File: config.mk
export PLATFORM = asap7
export DESIGN_NAME = uart_tx_drain
export DESIGN_NICKNAME = d
export VERILOG_FILES = /design/src/rtl/uart_pkg.sv /design/src/rtl/uart_baud_counter.sv /design/src/rtl/uart_tx_drain.sv
export SDC_FILE = /design/constraint.sdc
export NUM_CORES = 1
export LEC_CHECK = 0
export ABC_AREA = 1
export BUFFER_PORTS_ARGS = -buffer_cell BUFx3_ASAP7_75t_R
export CAP_MARGIN = 10
export CORE_ASPECT_RATIO = 1.2
export CORE_MARGIN = 1
export CORE_UTILIZATION = 40
export CORNER = BC
export DETAILED_ROUTE_END_ITERATION = 10
export PLACE_DENSITY = 0.65
export SLEW_MARGIN = 20
export SYNTH_ARGS = -nofsm -noshare
export SYNTH_HDL_FRONTEND = slang
export SYNTH_HIERARCHICAL = 1
export SYNTH_MINIMUM_KEEP_SIZE = 0
export SYNTH_SLANG_ARGS = --single-unit
File: constraint.sdc
# times in ps, capacitances in fF
create_clock -name clk -period 216 [get_ports clk]
set_clock_uncertainty 15 [all_clocks]
set_input_delay 21.6 -clock clk [delete_from_list [all_inputs] [get_ports clk]]
set_output_delay 21.6 -clock clk [all_outputs]
set_load 0.5 [all_outputs]
File: src/rtl/uart_pkg.sv
// Shared UART definitions: FSM state encoding and default bit timing.
// Used by uart_tx_drain today and by a future uart_rx fill block.
package uart_pkg;

    // PARITY is always part of the encoding so that both directions share one type.
    typedef enum logic [2:0] {
        ST_IDLE   = 3'd0,
        ST_START  = 3'd1,
        ST_DATA   = 3'd2,
        ST_PARITY = 3'd3,
        ST_STOP   = 3'd4
    } uart_state_t;

    // 100 MHz / 115200 baud
    localparam int DEFAULT_CLKS_PER_BIT = 868;

endpackage

File: src/rtl/uart_baud_counter.sv
// Baud counter: counts 0..CLKS_PER_BIT-1 and pulses bit_done on the last count.
// Ports: clk, reset (sync, active high), clear (hold at 0), bit_done (1-cycle pulse).
module uart_baud_counter
    import uart_pkg::*;
#(
    parameter int CLKS_PER_BIT = DEFAULT_CLKS_PER_BIT
) (
    input  logic clk,
    input  logic reset,
    input  logic clear,
    output logic bit_done
);

    localparam int CW = (CLKS_PER_BIT > 1) ? $clog2(CLKS_PER_BIT) : 1;
    localparam logic [CW-1:0] LAST = CW'(CLKS_PER_BIT - 1);

    logic [CW-1:0] count;

    always_ff @(posedge clk) begin
        if (reset || clear) begin
            count <= '0;
        end else if (count == LAST) begin
            count <= '0;
        end else begin
            count <= count + CW'(1);
        end
    end

    assign bit_done = (count == LAST) && !clear;

endmodule

File: src/rtl/uart_tx_drain.sv
// UART transmitter that pops bytes from a show-ahead FIFO and sends them
// LSB-first, 8N1 (or 8E1 when UART_TX_PARITY_EN is defined).
// Ports: clk, reset (sync, active high), fifo_empty, fifo_dout[WIDTH] from FIFO;
//        fifo_deq (1-cycle pop strobe), tx (serial line, idle high), busy.
module uart_tx_drain
    import uart_pkg::*;
#(
    parameter int CLKS_PER_BIT = DEFAULT_CLKS_PER_BIT,
    parameter int WIDTH        = 8
) (
    input  logic             clk,
    input  logic             reset,
    input  logic             fifo_empty,
    input  logic [WIDTH-1:0] fifo_dout,
    output logic             fifo_deq,
    output logic             tx,
    output logic             busy
);

    localparam int IW = (WIDTH > 1) ? $clog2(WIDTH) : 1;
    localparam logic [IW-1:0] LAST_BIT = IW'(WIDTH - 1);

    uart_state_t      state;
    logic [WIDTH-1:0] shift;
    logic [WIDTH-1:0] shift_nxt;
    logic [IW-1:0]    bit_idx;
    logic             bit_done;
    logic             baud_clear;
`ifdef UART_TX_PARITY_EN
    logic             parity;
`endif

    // Pop in the same cycle the head byte is latched; reset suppresses it.
    assign fifo_deq   = (state == ST_IDLE) && !fifo_empty && !reset;
    // Holding the counter at 0 in IDLE restarts timing on every frame.
    assign baud_clear = (state == ST_IDLE);
    assign shift_nxt  = shift >> 1;

    uart_baud_counter #(
        .CLKS_PER_BIT(CLKS_PER_BIT)
    ) u_baud (
        .clk      (clk),
        .reset    (reset),
        .clear    (baud_clear),
        .bit_done (bit_done)
    );

    // tx is loaded with the value of the next bit at each transition,
    // so the line always comes straight from a flop.
    always_ff @(posedge clk) begin
        if (reset) begin
            state   <= ST_IDLE;
            shift   <= '0;
            bit_idx <= '0;
            tx      <= 1'b1;
            busy    <= 1'b0;
`ifdef UART_TX_PARITY_EN
            parity  <= 1'b0;
`endif
        end else begin
            case (state)
                ST_IDLE: begin
                    if (fifo_deq) begin
                        shift   <= fifo_dout;
                        bit_idx <= '0;
                        state   <= ST_START;
                        tx      <= 1'b0;
                        busy    <= 1'b1;
`ifdef UART_TX_PARITY_EN
                        parity  <= ^fifo_dout;
`endif
                    end
                end
                ST_START: begin
                    if (bit_done) begin
                        state <= ST_DATA;
                        tx    <= shift[0];
                    end
                end
                ST_DATA: begin
                    if (bit_done) begin
                        shift <= shift_nxt;
                        if (bit_idx == LAST_BIT) begin
                            bit_idx <= '0;
`ifdef UART_TX_PARITY_EN
                            state   <= ST_PARITY;
                            tx      <= parity;
`else
                            state   <= ST_STOP;
                            tx      <= 1'b1;
`endif
                        end else begin
                            bit_idx <= bit_idx + IW'(1);
                            tx      <= shift_nxt[0];
                        end
                    end
                end
`ifdef UART_TX_PARITY_EN
                ST_PARITY: begin
                    if (bit_done) begin
                        state <= ST_STOP;
                        tx    <= 1'b1;
                    end
                end
`endif
                ST_STOP: begin
                    if (bit_done) begin
                        state <= ST_IDLE;
                        tx    <= 1'b1;
                        busy  <= 1'b0;
                    end
                end
                default: begin
                    state <= ST_IDLE;
                    tx    <= 1'b1;
                    busy  <= 1'b0;
                end
            endcase
        end
    end

endmodule

File: asap7_excerpts/config.mk
# From asap7/config.mk (excerpt)
# A value set with ?= is a default, which the design's own settings replace.
export DONT_USE_CELLS          = *x1p*_ASAP7* *xp*_ASAP7*
export DONT_USE_CELLS          += SDF* ICG*
export IO_PLACER_H             ?= M4
export IO_PLACER_V             ?= M5
export MIN_ROUTING_LAYER       ?= M2
export MIN_CLK_ROUTING_LAYER   ?= M4
export MAX_ROUTING_LAYER       ?= M7
File: asap7_excerpts/tech.lef
# From asap7/lef/asap7_tech_1x_201209.lef (excerpt)
LAYER M2
  TYPE ROUTING ;
  DIRECTION HORIZONTAL ;
  WIDTH 0.018 ;
  PITCH 0.045 0.036 ;
END M2
LAYER M3
  TYPE ROUTING ;
  DIRECTION VERTICAL ;
  PITCH 0.036 ;
  WIDTH 0.018 ;
END M3
LAYER M4
  TYPE ROUTING ;
  DIRECTION HORIZONTAL ;
  PITCH 0.048 ;
  WIDTH 0.024 ;
END M4
LAYER M5
  TYPE ROUTING ;
  DIRECTION VERTICAL ;
  PITCH 0.048 ;
  WIDTH 0.024 ;
END M5
LAYER M6
  TYPE ROUTING ;
  DIRECTION HORIZONTAL ;
  PITCH 0.064 ;
  WIDTH 0.032 ;
END M6
LAYER M7
  TYPE ROUTING ;
  DIRECTION VERTICAL ;
  PITCH 0.064 ;
  WIDTH 0.032 ;
  TYPE ROUTING ;
  DIRECTION VERTICAL ;
END M7
# From asap7/lef/asap7sc7p5t_28_R_1x_220121a.lef (excerpt)
SITE asap7sc7p5t
  CLASS CORE ;
  SIZE 0.054 BY 0.270 ;
END asap7sc7p5t
File: asap7_excerpts/setRC.tcl
# From asap7/setRC.tcl (excerpt)
# kohm/um and fF/um, for estimates until the routed wires are extracted.
set_layer_rc -layer M2 -resistance 4.62311E-02 -capacitance 1.84542E-01
set_layer_rc -layer M3 -resistance 3.63251E-02 -capacitance 1.53955E-01
set_layer_rc -layer M4 -resistance 2.03083E-02 -capacitance 1.89434E-01
set_layer_rc -layer M5 -resistance 1.93005E-02 -capacitance 1.71593E-01
set_layer_rc -layer M6 -resistance 1.18619E-02 -capacitance 1.76146E-01
set_layer_rc -layer M7 -resistance 1.25311E-02 -capacitance 1.47030E-01
set_wire_rc -signal -resistance 3.23151E-02 -capacitance 1.73323E-01
set_wire_rc -clock -resistance 5.13971E-02 -capacitance 1.44549E-01
File: asap7_excerpts/cells.lib
/* Excerpt of the cell library that the flow read, with its values unchanged. Cells: for some kinds
   of gate, the type with the most total area after synthesis of the first run. Some cells of the
   worst setup path after synthesis of the first run are included. Delay tables are given for some
   arcs of that path. All files have the units and conditions of the first. Other cells, attributes
   and tables are omitted. */
/* asap7/lib/NLDM/asap7sc7p5t_AO_RVT_FF_nldm_211120.lib.gz */
library (asap7sc7p5t_AO_RVT_FF_nldm_211120) {
  delay_model : table_lookup;
  capacitive_load_unit (1,ff);
  leakage_power_unit : "1pW";
  time_unit : "1ps";
  voltage_unit : "1V";
  nom_temperature : 0;
  nom_voltage : 0.77;
  operating_conditions (PVT_0P77V_0C) {
    process : 1;
    temperature : 0;
    voltage : 0.77;
  }
  lu_table_template (delay_template_7x7_x1) {
    variable_1 : input_net_transition;
    variable_2 : total_output_net_capacitance;
  }
  cell (AOI21x1_ASAP7_75t_R) {
    area : 0.11664;
    pin (Y) {
      direction : output;
      function : "(!A1 * !B) + (!A2 * !B)";
      timing () {
        related_pin : "A2";
        timing_sense : negative_unate;
        timing_type : combinational;
        cell_rise (delay_template_7x7_x1) {
          index_1 ("5, 10, 20, 40, 80, 160, 320");
          index_2 ("0.36, 0.72, 1.44, 2.88, 5.76, 11.52, 23.04");
          values ( \
            "6.61904, 7.57595, 9.43794, 13.1391, 20.4504, 35.0378, 64.2007", \
            "7.76555, 8.77546, 10.6628, 14.3608, 21.6687, 36.3202, 65.4578", \
            "9.39493, 10.5845, 12.7651, 16.7629, 24.143, 38.7732, 67.8957", \
            "11.7534, 13.1869, 15.8286, 20.4805, 28.7235, 43.594, 72.5818", \
            "15.2158, 17.0023, 20.3459, 26.1667, 36.0269, 52.7429, 82.5106", \
            "20.6427, 22.9044, 27.1395, 34.3163, 46.5634, 66.3428, 100.886", \
            "29.273, 32.1719, 37.6842, 47.0505, 62.379, 87.3435, 128.041" \
          );
        }
      }
    }
    pin (A1) {
      direction : input;
      capacitance : 1.23979;
    }
    pin (A2) {
      direction : input;
      capacitance : 1.08977;
    }
    pin (B) {
      direction : input;
      capacitance : 1.24162;
    }
  }
}
/* asap7/lib/NLDM/asap7sc7p5t_OA_RVT_FF_nldm_211120.lib.gz */
library (asap7sc7p5t_OA_RVT_FF_nldm_211120) {
  cell (OAI21x1_ASAP7_75t_R) {
    area : 0.11664;
    leakage_power () {
      value : 91.5746;
    }
    pin (Y) {
      direction : output;
      function : "(!A1 * !A2) + (!B)";
    }
    pin (A1) {
      direction : input;
      capacitance : 1.23921;
    }
    pin (A2) {
      direction : input;
      capacitance : 1.07892;
    }
    pin (B) {
      direction : input;
      capacitance : 1.37889;
    }
  }
}
/* asap7/lib/NLDM/asap7sc7p5t_SIMPLE_RVT_FF_nldm_211120.lib.gz */
library (asap7sc7p5t_SIMPLE_RVT_FF_nldm_250407) {
  cell (NAND2x1_ASAP7_75t_R) {
    area : 0.08748;
    cell_leakage_power : 73.0228;
    leakage_power () {
      value : 73.0228;
    }
    pin (Y) {
      direction : output;
      function : "(!A) + (!B)";
    }
    pin (A) {
      direction : input;
      capacitance : 1.07898;
    }
    pin (B) {
      direction : input;
      capacitance : 1.08055;
    }
  }
  cell (NOR2x1_ASAP7_75t_R) {
    area : 0.08748;
    cell_leakage_power : 45.8729;
    leakage_power () {
      value : 45.8729;
    }
    pin (Y) {
      direction : output;
      function : "(!A * !B)";
    }
    pin (A) {
      direction : input;
      capacitance : 1.08944;
    }
    pin (B) {
      direction : input;
      capacitance : 1.10419;
    }
  }
}
/* asap7/lib/NLDM/asap7sc7p5t_SEQ_RVT_FF_nldm_220123.lib */
library (asap7sc7p5t_SEQ_RVT_FF_nldm_220123) {
  lu_table_template (delay_template_7x7) {
    variable_1 : input_net_transition;
    variable_2 : total_output_net_capacitance;
  }
  cell (DFFHQNx1_ASAP7_75t_R) {
    area : 0.2916;
    leakage_power () {
      value : 150.698;
    }
    pin (QN) {
      direction : output;
      function : "IQN";
      timing () {
        related_pin : "CLK";
        timing_sense : non_unate;
        timing_type : rising_edge;
        cell_rise (delay_template_7x7) {
          index_1 ("5, 10, 20, 40, 80, 160, 320");
          index_2 ("0.72, 1.44, 2.88, 5.76, 11.52, 23.04, 46.08");
          values ( \
            "33.7549, 37.0862, 42.5329, 51.6495, 67.6078, 98.0141, 158.312", \
            "35.3278, 38.6193, 44.0722, 53.2093, 69.1807, 99.5755, 159.863", \
            "37.8917, 41.225, 46.6707, 55.7888, 71.7458, 102.15, 162.447", \
            "41.5975, 44.9369, 50.3807, 59.4977, 75.4545, 105.863, 166.15", \
            "46.4214, 49.7606, 55.2055, 64.3239, 80.2705, 110.691, 170.977", \
            "52.6827, 56.0193, 61.4665, 70.5944, 86.5556, 116.977, 177.287", \
            "60.1412, 63.481, 68.9239, 78.0464, 94.0076, 124.42, 184.711" \
          );
        }
      }
    }
    pin (CLK) {
      direction : input;
      capacitance : 0.52201;
    }
    pin (D) {
      direction : input;
      capacitance : 0.62135;
    }
    ff (IQN,IQNN) {
      clocked_on : "CLK";
      next_state : "!D";
    }
  }
}
== After elaboration in Yosys (flattened, before gate mapping) ==
Index checks and enable logic that the tools add are counted.

* Bits in registers: 26
* Input bits: 11

* Muxes and demuxes: 22
* Bitwise operators: 1
* Eq/ne operators: 10
* Add/sub/neg operators: 2
* Reductions and logical operators: 15

{| class="wikitable"
|+ Operators by type and width
! cell !! count
|-
| $mux 3 || 8
|-
| $mux 8 || 2
|-
| $pmux 8 s2 || 1
|-
| $pmux 3 s4 || 1
|-
| $add 10x1->10 const B || 1
|-
| $eq 10x10->1 const B || 1
|-
| $ne 2x2->1 const B || 5
|-
| $mux 1 || 7
|-
| $eq 3x3->1 const B || 2
|-
| $pmux 3 s2 || 1
|-
| $reduce_and 3->1 || 2
|-
| $reduce_and 5->1 || 1
|-
| $pmux 1 s4 || 1
|-
| $reduce_and 4->1 || 1
|-
| $reduce_or 2->1 || 2
|-
| $add 3x1->3 const B || 1
|-
| $eq 3x1->1 const B || 1
|-
| $eq 3x2->1 const B || 1
|-
| $logic_and 1x1->1 || 3
|-
| $logic_not 1->1 || 3
|-
| $logic_not 3->1 || 1
|-
| $pmux 1 s3 || 1
|-
| $reduce_bool 2->1 || 1
|-
| $logic_or 1x1->1 || 1
|-
| $not 1->1 || 1
|}

== Logic depth before layout (Yosys ltp) ==
Gate-level depths: netlist of the first run.

* Word-level depth: 5
* Gate-level depth with buffers: 12

== Modules after synthesis ==
The synthesis of the first run kept the hierarchy.

{| class="wikitable"
|+ Modules (own cells, without submodules)
! module !! seq. area each (µm²) !! cells an instance !! area each (µm²) !! instances
|-
| uart_tx_drain || 4.666 || 121 || 14.434 || 1
|-
| uart_baud_counter || 2.916 || 60 || 8.121 || 1
|}

== Least setup slack after synthesis of the first run ==
Ideal clock, no wire load.

* Kind: reg2reg
* Start point: register state[2]
* End point: register state[2]
* Setup slack: -15.8 ps
* Stages on the path, launching flop included: 12
* Arrival: 205.8 ps
* Path buffers: 0
* Path through: DFFHQNx1 INVx1 NOR2x2 NOR3x1 INVx1 NOR2x1 NOR2x1 NAND2x1 NAND2x1 INVx1 AOI21x1 NOR2x1

* Word-level cells in the longest chain between the ends: 5

{| class="wikitable"
|+ Ends and longest elaborated chain
! item !! line !! text
|-
| start: declaration || uart_tx_drain.sv:23 || <nowiki>uart_state_t state;</nowiki>
|-
| start signal: assignment || uart_tx_drain.sv:52 || <nowiki>state <= ST_IDLE;</nowiki>
|-
| start signal: assignment || uart_tx_drain.sv:66 || <nowiki>state <= ST_START;</nowiki>
|-
| start signal: assignment || uart_tx_drain.sv:76 || <nowiki>state <= ST_DATA;</nowiki>
|-
| $logic_not 3->1 (*) || uart_tx_drain.sv:36 || <nowiki>assign baud_clear = (state == ST_IDLE);</nowiki>
|-
| net baud_clear || uart_tx_drain.sv:28 || <nowiki>logic baud_clear;</nowiki>
|-
| $logic_not 1->1 (*) || uart_baud_counter.sv:29 || <nowiki>assign bit_done = (count == LAST) && !clear;</nowiki>
|-
| $logic_and 1x1->1 (*) || uart_baud_counter.sv:29 ||
|-
| net bit_done || uart_tx_drain.sv:27 || <nowiki>logic bit_done;</nowiki>
|-
| $ne 2x2->1 (no source line) || - ||
|-
| $reduce_and 5->1 (no source line) (*) || - ||
|}

The timed path passes the listed nets; every way through them passes the cells marked *.
A chain may end at the register's enable or synchronous reset.

== Worst setup path in the final report of the first run ==
* Start point: register state[0]
* End point: register shift[4]

* Word-level cells in the longest chain between the ends: 5

{| class="wikitable"
|+ Ends and longest elaborated chain
! item !! line !! text
|-
| $logic_not 3->1 (*) || uart_tx_drain.sv:36 ||
|-
| net baud_clear || uart_tx_drain.sv:28 ||
|-
| $logic_not 1->1 / $logic_and 1x1->1 (equally long branches) || uart_baud_counter.sv:29, uart_tx_drain.sv:34 ||
|-
| $logic_and 1x1->1, on equally long branches || uart_baud_counter.sv:29, uart_tx_drain.sv:34 ||
|-
| $ne 2x2->1 (no source line) || - ||
|-
| $reduce_and 3->1 (no source line) || - ||
|-
| end signal: assignment || uart_tx_drain.sv:64 || <nowiki>shift <= fifo_dout;</nowiki>
|-
| end signal: assignment || uart_tx_drain.sv:82 || <nowiki>shift <= shift_nxt;</nowiki>
|-
| end: declaration || uart_tx_drain.sv:24 || <nowiki>logic [WIDTH-1:0] shift;</nowiki>
|}

Marks and branches as above.

== The excerpt's cells in the synthesized netlist of the first run ==
{| class="wikitable"
|+ Cells by type
! cell !! count !! area of all instances (µm²)
|-
| DFFHQNx1 || 26 || 7.582
|-
| NAND2x1 || 32 || 2.799
|-
| OAI21x1 || 20 || 2.333
|-
| NOR2x1 || 22 || 1.925
|-
| AOI21x1 || 15 || 1.750
|-
| other types (17) || 66 || 6.167
|-
| total || 181 || 22.555
|}

== Slew, load and delay along the worst setup path after synthesis of the first run ==
Ideal clock, no wire load.

* Kind: reg2reg
* Clock arrival at the launching flip-flop: 0.0 ps

{| class="wikitable"
|+ Arc by arc
! cell !! arc !! edge in and out !! slew at the input (ps) !! fanout !! load capacitance (fF) !! cell delay (ps)
|-
| DFFHQNx1 || CLK->QN || rise->rise || 0.0 || 5 || 4.97 || 47.6
|-
| INVx1 || A->Y || rise->fall || 37.6 || 2 || 3.35 || 19.5
|-
| NOR2x2 || A->Y || fall->rise || 24.5 || 4 || 5.23 || 16.1
|-
| NOR3x1 || C->Y || rise->fall || 21.2 || 1 || 0.68 || 14.1
|-
| INVx1 || A->Y || fall->rise || 14.7 || 4 || 4.37 || 18.2
|-
| NOR2x1 || B->Y || rise->fall || 28.6 || 1 || 1.10 || 11.4
|-
| NOR2x1 || B->Y || fall->rise || 16.4 || 1 || 1.08 || 9.7
|-
| NAND2x1 || B->Y || rise->fall || 12.5 || 2 || 1.70 || 9.1
|-
| NAND2x1 || A->Y || fall->rise || 12.7 || 6 || 5.99 || 24.5
|-
| INVx1 || A->Y || rise->fall || 40.9 || 2 || 2.17 || 16.0
|-
| AOI21x1 || A2->Y || fall->rise || 19.8 || 1 || 1.10 || 11.7
|-
| NOR2x1 || B->Y || rise->fall || 16.2 || 1 || 0.62 || 7.8
|}

* Arrival: 205.8 ps
* Required time: 190.0 ps
* Setup slack: -15.8 ps

==> results of run 1 <==
## metal layers
metal  share of wire [%]  wire, um  track usage, %
M4                   4.8        15           1.377
M7                     0         0               0
M5                   1.6         5           1.466
M3                    46       146           9.257
M2                    47       148           11.13
M6                     0         0               0
## kinds of logic after synthesis
family,count (synthesis)
buffers and inverters,29
AO/OA/AOI/OAI,40
AND/OR/NAND/NOR,81
XOR/XNOR,5
flip-flops,26
## final cells by class
class	instances	area, sq um	share of cell area [%]
multi-input cells	126	13.62	48.19
flip-flops and latches	26	7.625	26.99
well taps	60	1.750	6.192
repair buffers	45	3.776	13.36
inverters	25	1.196	4.231
clock buffers	4	0.2916	1.032
## worst paths after layout
path         cells past startpoint            start               to
max reg2reg                      8         state[0]         shift[4]
max                              8         state[0]         shift[4]
min reg2reg                      2  u_baud/count[8]  u_baud/count[8]
min                              4     fifo_dout[7]         shift[7]
## through the flow
step	setup WS, ps	area (sq um)	cells
6_report	5.540	28.26	286
5_1_grt	-1.631	28.26	286
4_1_cts	4.201	27.67	281
3_5_place_dp	6.705	26.58	266
3_3_place_gp	6.152	26.58	266
2_1_floorplan	1.487	22.67	181
## sequential cells by signal, summed over array words and instances, names as in the netlist
name and count:
bit_idx 3, busy 1, shift 8, state 3, tx 1, u_baud/count 10
## cells in the mapped netlist (2+ instances only)
master / n
NAND2x1: 32
DFFHQNx1: 26
INVx1: 22
NOR2x1: 22
OAI21x1: 20
AOI21x1: 15
NOR2x2: 6
OR2x2: 6
XOR2x2: 5
AND3x1: 4
NAND3x1: 4
AND2x2: 3
AO21x1: 2
BUFx2: 2
INVx2: 2
NAND2x2: 2
NOR3x1: 2
OA21x2: 2
## where the power goes
group          switching (mW)  internal, mW  total [mW]  leakage, nW
combinational           0.211         0.144       0.355         13.1
sequential             0.0221         0.229       0.251         4.36
clock                  0.0543        0.0250      0.0793        0.174
total                   0.287         0.399       0.686         17.6
## worst max-delay path: cells and delay by family, from the launching register on
kind	cells	cell delay, ps
DFF	1	56
and+or+nand+nor	4	61
buffers and inverters	2	39
AOI/OAI and AO/OA	2	25
## timing repair
item | in CTS | in global routing
setup endpoints to repair | 0 | 6
resized for setup | 0 | 2
hold buffers | 11 | 0
hold endpoints to repair | 13 | 0
setup buffers | 0 | 5
==> impl_metrics.yaml, run 1 <==
yosys:
  synth-simple-area-share_pct: 35.42
  ys.flop_type: "DFFHQNx1"
  yosysTopAreaCellShare_pct: 33.61
  synth_comb_area_leader: "simple AND/OR/NAND/NOR gates"
  syn-cell-area_sq_um: 22.56
  syn_area_per_cell_sq_um: 0.1246
  syn_inst: 181
  yosysSeqAreaShare_pct: 33.61
  ys_top_cells_by_area: "DFFHQNx1 34%, NAND2x1 12%, OAI21x1 10%"
  synth-compound-area-share_pct: 20.56
  synthArstFlopShare_pct: 0
  syn_nets: 192
  synth_xor_xnor_area_share_pct: 3.555
  synth_adder_area_share_pct: 0
  synth_top_cell_by_area: "DFFHQNx1"
  synth-seq-cells: 26
  synth_warnings: 33
  synth.distinct_cells: 22
detailed_routing:
  vias: 1444
  vias_per_cell: 5.049
  wl_per_cell_um: 1.101
  drc: 0
  routed_wl_um: 315
  drtAntennaViolNets: 0
  firstDrtPassIters: 2
  drtIter0Drc: 2
worst_setup_path:
  crit_fanout: 7
  crit_path_start_kind: "flip-flop"
  critPathRequiredTime_ps: 226
  cpMaxStageDelayCell: "DFFHQNx2"
  worstPathCellList: "NAND2x2 > NOR2x2 > BUFx3 > NAND2x2 > OAI21x1 > BUFx3 > OR2x2 > AOI21x1"
  end_kind: "flip-flop"
  cpPeakStageDelay_ps: 56
  crit_type: "flip-flop to flip-flop"
  arrival_ps: 221
  r2r_slack_ps: 6
cts:
  ctsLongestPathBuffers: 2
  cts_root_buf: "BUFx2"
  cts_tree: "done"
  clkLatencyLatePin_ps: 37
  cts.sinks: 26
  clk_pin_slew_ps: 33
  cts_inserted_buffers: 3
  cts-htree-levels: 1
global_routing:
  track_usage_pct: 4.792
  grt-ovfl-total: 0
  grt_pass1_wl_um: 559
  grt_pass1_vias: 1359
  grt_max_degree: 15
placement:
  portBuffers: 13
  place_congestion: 0.4892
  place_hpwl_um: 245.5
floorplan:
  boundaryPins: 14
  fp.dieArea_sq_um: 90.53
  core-area_sq_um: 55.11
  die_x_um: 8.854
  rows: 30
  die_h_um: 10.23
  start_util_pct: 40.93
sta:
  fmax_mhz: 4752
  finalSetupViolations: 0
  fin_crit_sh_pct: 97.44
  maxSlewViolCount: 0
  finalSetupTns_ps: 0
  final-hold-violation-count: 0
  maxSlewHeadroom_pct: 76.38
  fin_crit_ps: 210.5
  hold_slack_ps: 3.123
  worst_pin_slew_ps: 75.60
layout:
  layout_common_cells: "34 x BUFx3, 31 x NAND2x1, 23 x DFFHQNx1"
  drive_gt1_share_pct: 36.73
  post-route-util_pct: 51.27
  nFillCells: 311
  fin_nets: 238
  antenna_cells: 0
  layout_commonest_cell: "BUFx3"
  areaGrowthSynthToFinish_pct: 25.28
pwr:
  p_per_area_nw_per_um2: 24270
  finalPower_mw: 0.6858
  p_leak_nw: 17.60
  ir_drop_mv: 4.174
outcome:
  status: "finished clean"
worst_hold_path:
  min_path_type: "input port to flip-flop"
flow_run:
  drv_cap: 0
No activity file was read; power rests on OpenSTA's default activity.
==> inputs of run 2 (changes only) <==
- HOLD_SLACK_MARGIN: not set -> 15.0
==> run 2 against run 1 <==
Sequential share of layout area shrank 0.74 points; die area is the same; power grew 0.73%; global-route usage grew 0.089 points; wire length grew 2.2%; non-clock buffer count grew 11; worst setup slack lost 0.064 ps.
==> impl_metrics.yaml, run 2 (synthesis gave the netlist of run 1 again) <==
pwr:
  p_leak_nw: 18.09
  ir_drop_mv: 4.171
  p_per_area_nw_per_um2: 23770
sta:
  finalSetupViolations: 0
  maxSlewHeadroom_pct: 76.38
  hold_slack_ps: 18.20
  worst_slack_ps: 5.476
  fin_crit_sh_pct: 97.46
  maxSlewViolCount: 0
  worst_pin_slew_ps: 75.60
  final-hold-violation-count: 0
  fmax_mhz: 4750
  fin_crit_ps: 210.5
layout:
  post-route-util_pct: 52.72
  reg_top3: "u_baud/count (10), shift (8)"
  final_cells: 297
  regMostFlops: "u_baud/count"
  layout_common_cells: "34 x BUFx3, 31 x NAND2x1, 26 x BUFx2"
  fin_nets: 249
  areaGrowthSynthToFinish_pct: 28.83
  design_area_sq_um: 29.06
  drive_gt1_share_pct: 39.66
  antenna_cells: 0
  largest_reg_flops: 10
  nFillCells: 311
  layout_commonest_cell: "BUFx3"
worst_setup_path:
  r2r_slack_ps: 5
  crit_start: "state[0]"
  arrival_ps: 221
  crit_path_start_kind: "flip-flop"
  crit_type: "flip-flop to flip-flop"
  end_kind: "flip-flop"
  critPathRequiredTime_ps: 226
  timing.rr.start: "state[0]"
  crit_fanout: 7
placement:
  portBuffers: 13
  place_inst: 266
  pre_cts_slack_ps: 6.705
  dpl_cell_area_sq_um: 26.58
  place_hpwl_um: 245.5
  place_congestion: 0.4892
cts:
  clkLatencyLatePin_ps: 37
  cts_root_buf: "BUFx2"
  cts_tree: "done"
  cts.sinks: 26
  ctsLongestPathBuffers: 2
  cts_inserted_buffers: 3
  clk_pin_slew_ps: 33
  cts-htree-levels: 1
detailed_routing:
  drtIter0Drc: 4
  vias: 1492
  wl_per_cell_um: 1.084
  drtAntennaViolNets: 0
  vias_per_cell: 5.024
  drc: 0
  firstDrtPassIters: 2
  routed_wl_um: 322
floorplan:
  core-area_sq_um: 55.11
  start_util_pct: 40.93
  boundaryPins: 14
  fp.dieArea_sq_um: 90.53
  rows: 30
  die_x_um: 8.854
  die_h_um: 10.23
flow_run:
  drv_cap: 0
global_routing:
  track_usage_pct: 4.881
  grt_max_degree: 15
  grt_pass1_vias: 1419
  grt_pass1_wl_um: 571
  grt-ovfl-total: 0
worst_hold_path:
  min_path_type: "input port to flip-flop"
  min_from: "fifo_dout[2]"
outcome:
  status: "finished clean"
-- run 2: changes by cell type in the layout (fill, tap and decap cells not counted) --
| cell | delta |
|---|---|
| BUFx2 | +11 |
-- run 2: worst paths after layout --
check             cells past startpoint         endpoint
hold reg to reg                       2  u_baud/count[8]
setup / recovery                      8         shift[4]
setup reg to reg                      8         shift[4]
hold / removal                        7         shift[2]
-- run 2: per-layer routing --
metal | up-vias | wire (um) | track usage (%)
M5 | 0 | 5 | 1.564
M6 | 0 | 0 | 0
M2 | 784 | 149 | 11.13
M1 | 675 | - | -
M4 | 6 | 15 | 1.423
M7 | - | 0 | 0
M3 | 27 | 152 | 9.543
-- run 2: final cells by class --
type / instances / area (sq um) / share of cell area, %
multi-input cells: 126 / 13.62 / 46.86
flip-flops and latches: 26 / 7.625 / 26.24
repair buffers: 56 / 4.578 / 15.76
well taps: 60 / 1.750 / 6.021
inverters: 25 / 1.196 / 4.114
clock buffers: 4 / 0.2916 / 1.004
-- run 2: metrics by stage --
stage	setup TNS, ps	power (mW)
after global placement	0	0.5932
after CTS	0	0.6793
after detailed placement	0	0.5932
final	0	0.6908
after global routing	-2.787	0.7193
after floorplan	0	0.5286
-- run 2: what timing repair did --
item                                   4_1_cts  5_1_grt
setup buffers                                0        5
resized for setup                            0        2
endpoints found under the hold margin       15        0
hold buffers                                22        0
setup endpoints to repair                    0        6
-- run 2: power breakdown --
part / switching [mW] / total [mW] / internal, mW
Clock: 0.0543 / 0.0793 / 0.0250
Combinational: 0.212 / 0.360 / 0.148
Sequential: 0.0221 / 0.251 / 0.229
Total: 0.289 / 0.691 / 0.402
-- run 2: worst max-delay path: stages, from the launching register on --
cell,delay [ps]
DFFHQNx2,56
NAND2x2,19
NOR2x2,11
BUFx3,17
NAND2x2,12
OAI21x1,17
BUFx3,22
OR2x2,19
AOI21x1,8
==> inputs of run 3 (changes only) <==
- SYNTH_HIERARCHICAL: 1 -> not set
- SYNTH_MINIMUM_KEEP_SIZE: 0 -> not set
==> run 3 against run 2 <==
Cell area grew 2.3%; sequential cell count is the same; critical path depth is the same; synthesized area grew 8.5%; largest power group is now registers.
==> impl_metrics.yaml, run 3 <==
layout:
  final_cells: 304
  drive_gt1_share_pct: 39.67
  areaGrowthSynthToFinish_pct: 21.44
  regMostFlops: "u_baud.count"
  reg_top3: "u_baud.count (10), shift (8)"
  post-route-util_pct: 50.21
  layout_common_cells: "27 x BUFx2, 27 x BUFx3, 25 x INVx1"
  antenna_cells: 0
  largest_reg_flops: 10
  nFillCells: 327
  fin_nets: 254
sta:
  finalSetupTns_ps: 0
  finalSetupViolations: 0
  worst_pin_slew_ps: 48.59
  fmax_mhz: 4774
  maxSlewViolCount: 0
  rsz0062_at_grt: "no"
  fin_crit_sh_pct: 96.98
  fin_crit_ps: 209.5
  maxSlewHeadroom_pct: 84.82
  final-hold-violation-count: 0
worst_setup_path:
  crit_path_start_kind: "flip-flop"
  crit_fanout: 18
  end_kind: "flip-flop"
  crit_type: "flip-flop to flip-flop"
  cpPeakStageDelay_ps: 53
  cpMaxStageDelayCell: "DFFHQNx1"
  cpMostUsedCell: "NOR2x2"
  arrival_ps: 225
  worstPathCellList: "NOR2x2 > NAND3x1 > NOR3x2 > NOR2x2 > BUFx6f > NAND2x2 > AOI21x1 > BUFx2"
  critPathRequiredTime_ps: 232
pwr:
  finalPower_mw: 0.3904
  clockPowerShare_pct: 21.0
  switching_share_pct: 31.80
  seqPwrFrac_pct: 51.1
  combPwrFrac_pct: 27.9
  p_leak_nw: 18.39
  ir_drop_mv: 3.030
  p_per_area_nw_per_um2: 13130
  internal-power_mw: 0.2662
  power.switching_mw: 0.1242
detailed_routing:
  vias: 1596
  routed_wl_um: 366
  wl_per_cell_um: 1.204
  drtIter0Drc: 12
  drtAntennaViolNets: 0
  drc: 0
  vias_per_cell: 5.250
  firstDrtPassIters: 2
global_routing:
  grt-ovfl-total: 0
  grt_max_degree: 19
  grt_pass1_vias: 1583
  track_usage_pct: 4.933
  grt_pass1_wl_um: 638
yosys:
  syn-cell-area_sq_um: 24.48
  synthArstFlopShare_pct: 0
  synth.distinct_cells: 27
  synth_most_common_cell: "DFFHQNx1"
  synth_warnings: 1
  synth-seq-cells: 26
  syn_inst: 192
  ys_top_cells_by_area: "DFFHQNx1 31%, NAND2x1 8.6%, OAI21x1 8.6%"
  syn_nets: 203
  synth.top_cells.by_count: "26 x DFFHQNx1, 25 x INVx1, 24 x NAND2x1"
  syn_area_per_cell_sq_um: 0.1275
  yosysTopAreaCellShare_pct: 30.97
  synth_top_cell_by_area: "DFFHQNx1"
  yosysSeqAreaShare_pct: 30.97
  ys.flop_type: "DFFHQNx1"
cts:
  cts_root_buf: "BUFx2"
  cts_tree: "done"
  clk_pin_slew_ps: 35
  cts.sinks: 26
  cts_inserted_buffers: 3
  clkLatencyLatePin_ps: 38
  cts-htree-levels: 1
  ctsLongestPathBuffers: 2
flow_run:
  drv_cap: 0
worst_hold_path:
  min_path_type: "input port to flip-flop"
floorplan:
  die_h_um: 10.57
  core-area_sq_um: 59.21
  start_util_pct: 41.35
  boundaryPins: 14
  fp.dieArea_sq_um: 96.61
  rows: 31
  die_x_um: 9.141
outcome:
  status: "finished clean"
placement:
  place_hpwl_um: 276.9
  place_inst: 271
  portBuffers: 13
  place_congestion: 0.5220
==> run 3: final timing paths <==
| check | from | endpoint | slack [ps] | cells past startpoint |
|---|---|---|---|---|
| worst min-delay path | reset | state[2] | 16 | 5 |
| worst max-delay path | u_baud.count[5] | shift[7] | 7 | 8 |
| worst min register to register | busy | busy | 33 | 2 |
| worst max register to register | u_baud.count[5] | shift[7] | 7 | 8 |
==> run 3: power groups by stage <==
stage | registers, mW | logic [mW] | clock network, mW
finish | 0.200 | 0.109 | 0.0821
global route | 0.200 | 0.114 | 0.0891
floorplan | 0.206 | 0.0857 | 0
global placement | 0.208 | 0.0934 | 0
CTS | 0.200 | 0.105 | 0.0843
detailed placement | 0.208 | 0.0937 | 0
==> run 3: kinds of logic (layout without fill, tap and decap cells) <==
| family | after synthesis | count (layout) | synth area share (%) |
|---|---|---|---|
| and+or+nand+nor | 100 | 100 | 43.95 |
| xor gates and xnor gates | 1 | 1 | 0.6552 |
| AOI/OAI and AO/OA | 33 | 33 | 14.83 |
| DFF | 26 | 26 | 30.97 |
| buffers and inverters | 32 | 82 | 9.589 |
==> run 3: critical path: cells and delay by family (launching register included) <==
family	cells	cell delay [ps]
buffers and inverters	2	34
AOI/OAI and AO/OA	1	9
DFF	1	53
and+or+nand+nor	5	86
==> run 3: stage by stage <==
stage	area (sq um)	hold WS (ps)	setup WS, ps
6_report	29.73	16.08	6.516
5_1_grt	29.73	17.50	1.091
4_1_cts	29.47	15.07	4.288
3_5_place_dp	27.21	21.47	14.49
3_3_place_gp	27.21	21.51	17.84
2_1_floorplan	24.48	11.59	10.50
==> run 3: area by class of cell <==
| type | count | area (sq um) | share of cell area [%] |
|---|---|---|---|
| multi-input cells | 134 | 14.55 | 48.95 |
| flip-flops and latches | 26 | 7.625 | 25.65 |
| repair buffers | 52 | 4.257 | 14.32 |
| well taps | 62 | 1.808 | 6.081 |
| inverters | 26 | 1.196 | 4.022 |
| clock buffers | 3 | 0.2187 | 0.7357 |
| clock inverters | 1 | 0.07290 | 0.2452 |
==> run 3: repair_timing <==
action / 4_1_cts / 5_1_grt
resized for setup: 3 / 0
hold buffers: 24 / 0
hold endpoints to repair: 14 / 0
setup buffers: 2 / 3
setup endpoints to repair: 1 / 1
==> run 3: routing by layer <==
metal	track usage, %	share of wire, %	wire length, um
M2	9.966	39	141
M3	11.35	56	205
M5	1.284	1.6	6
M4	0.9954	3.6	13
M6	0	0	0
M7	0	0	0
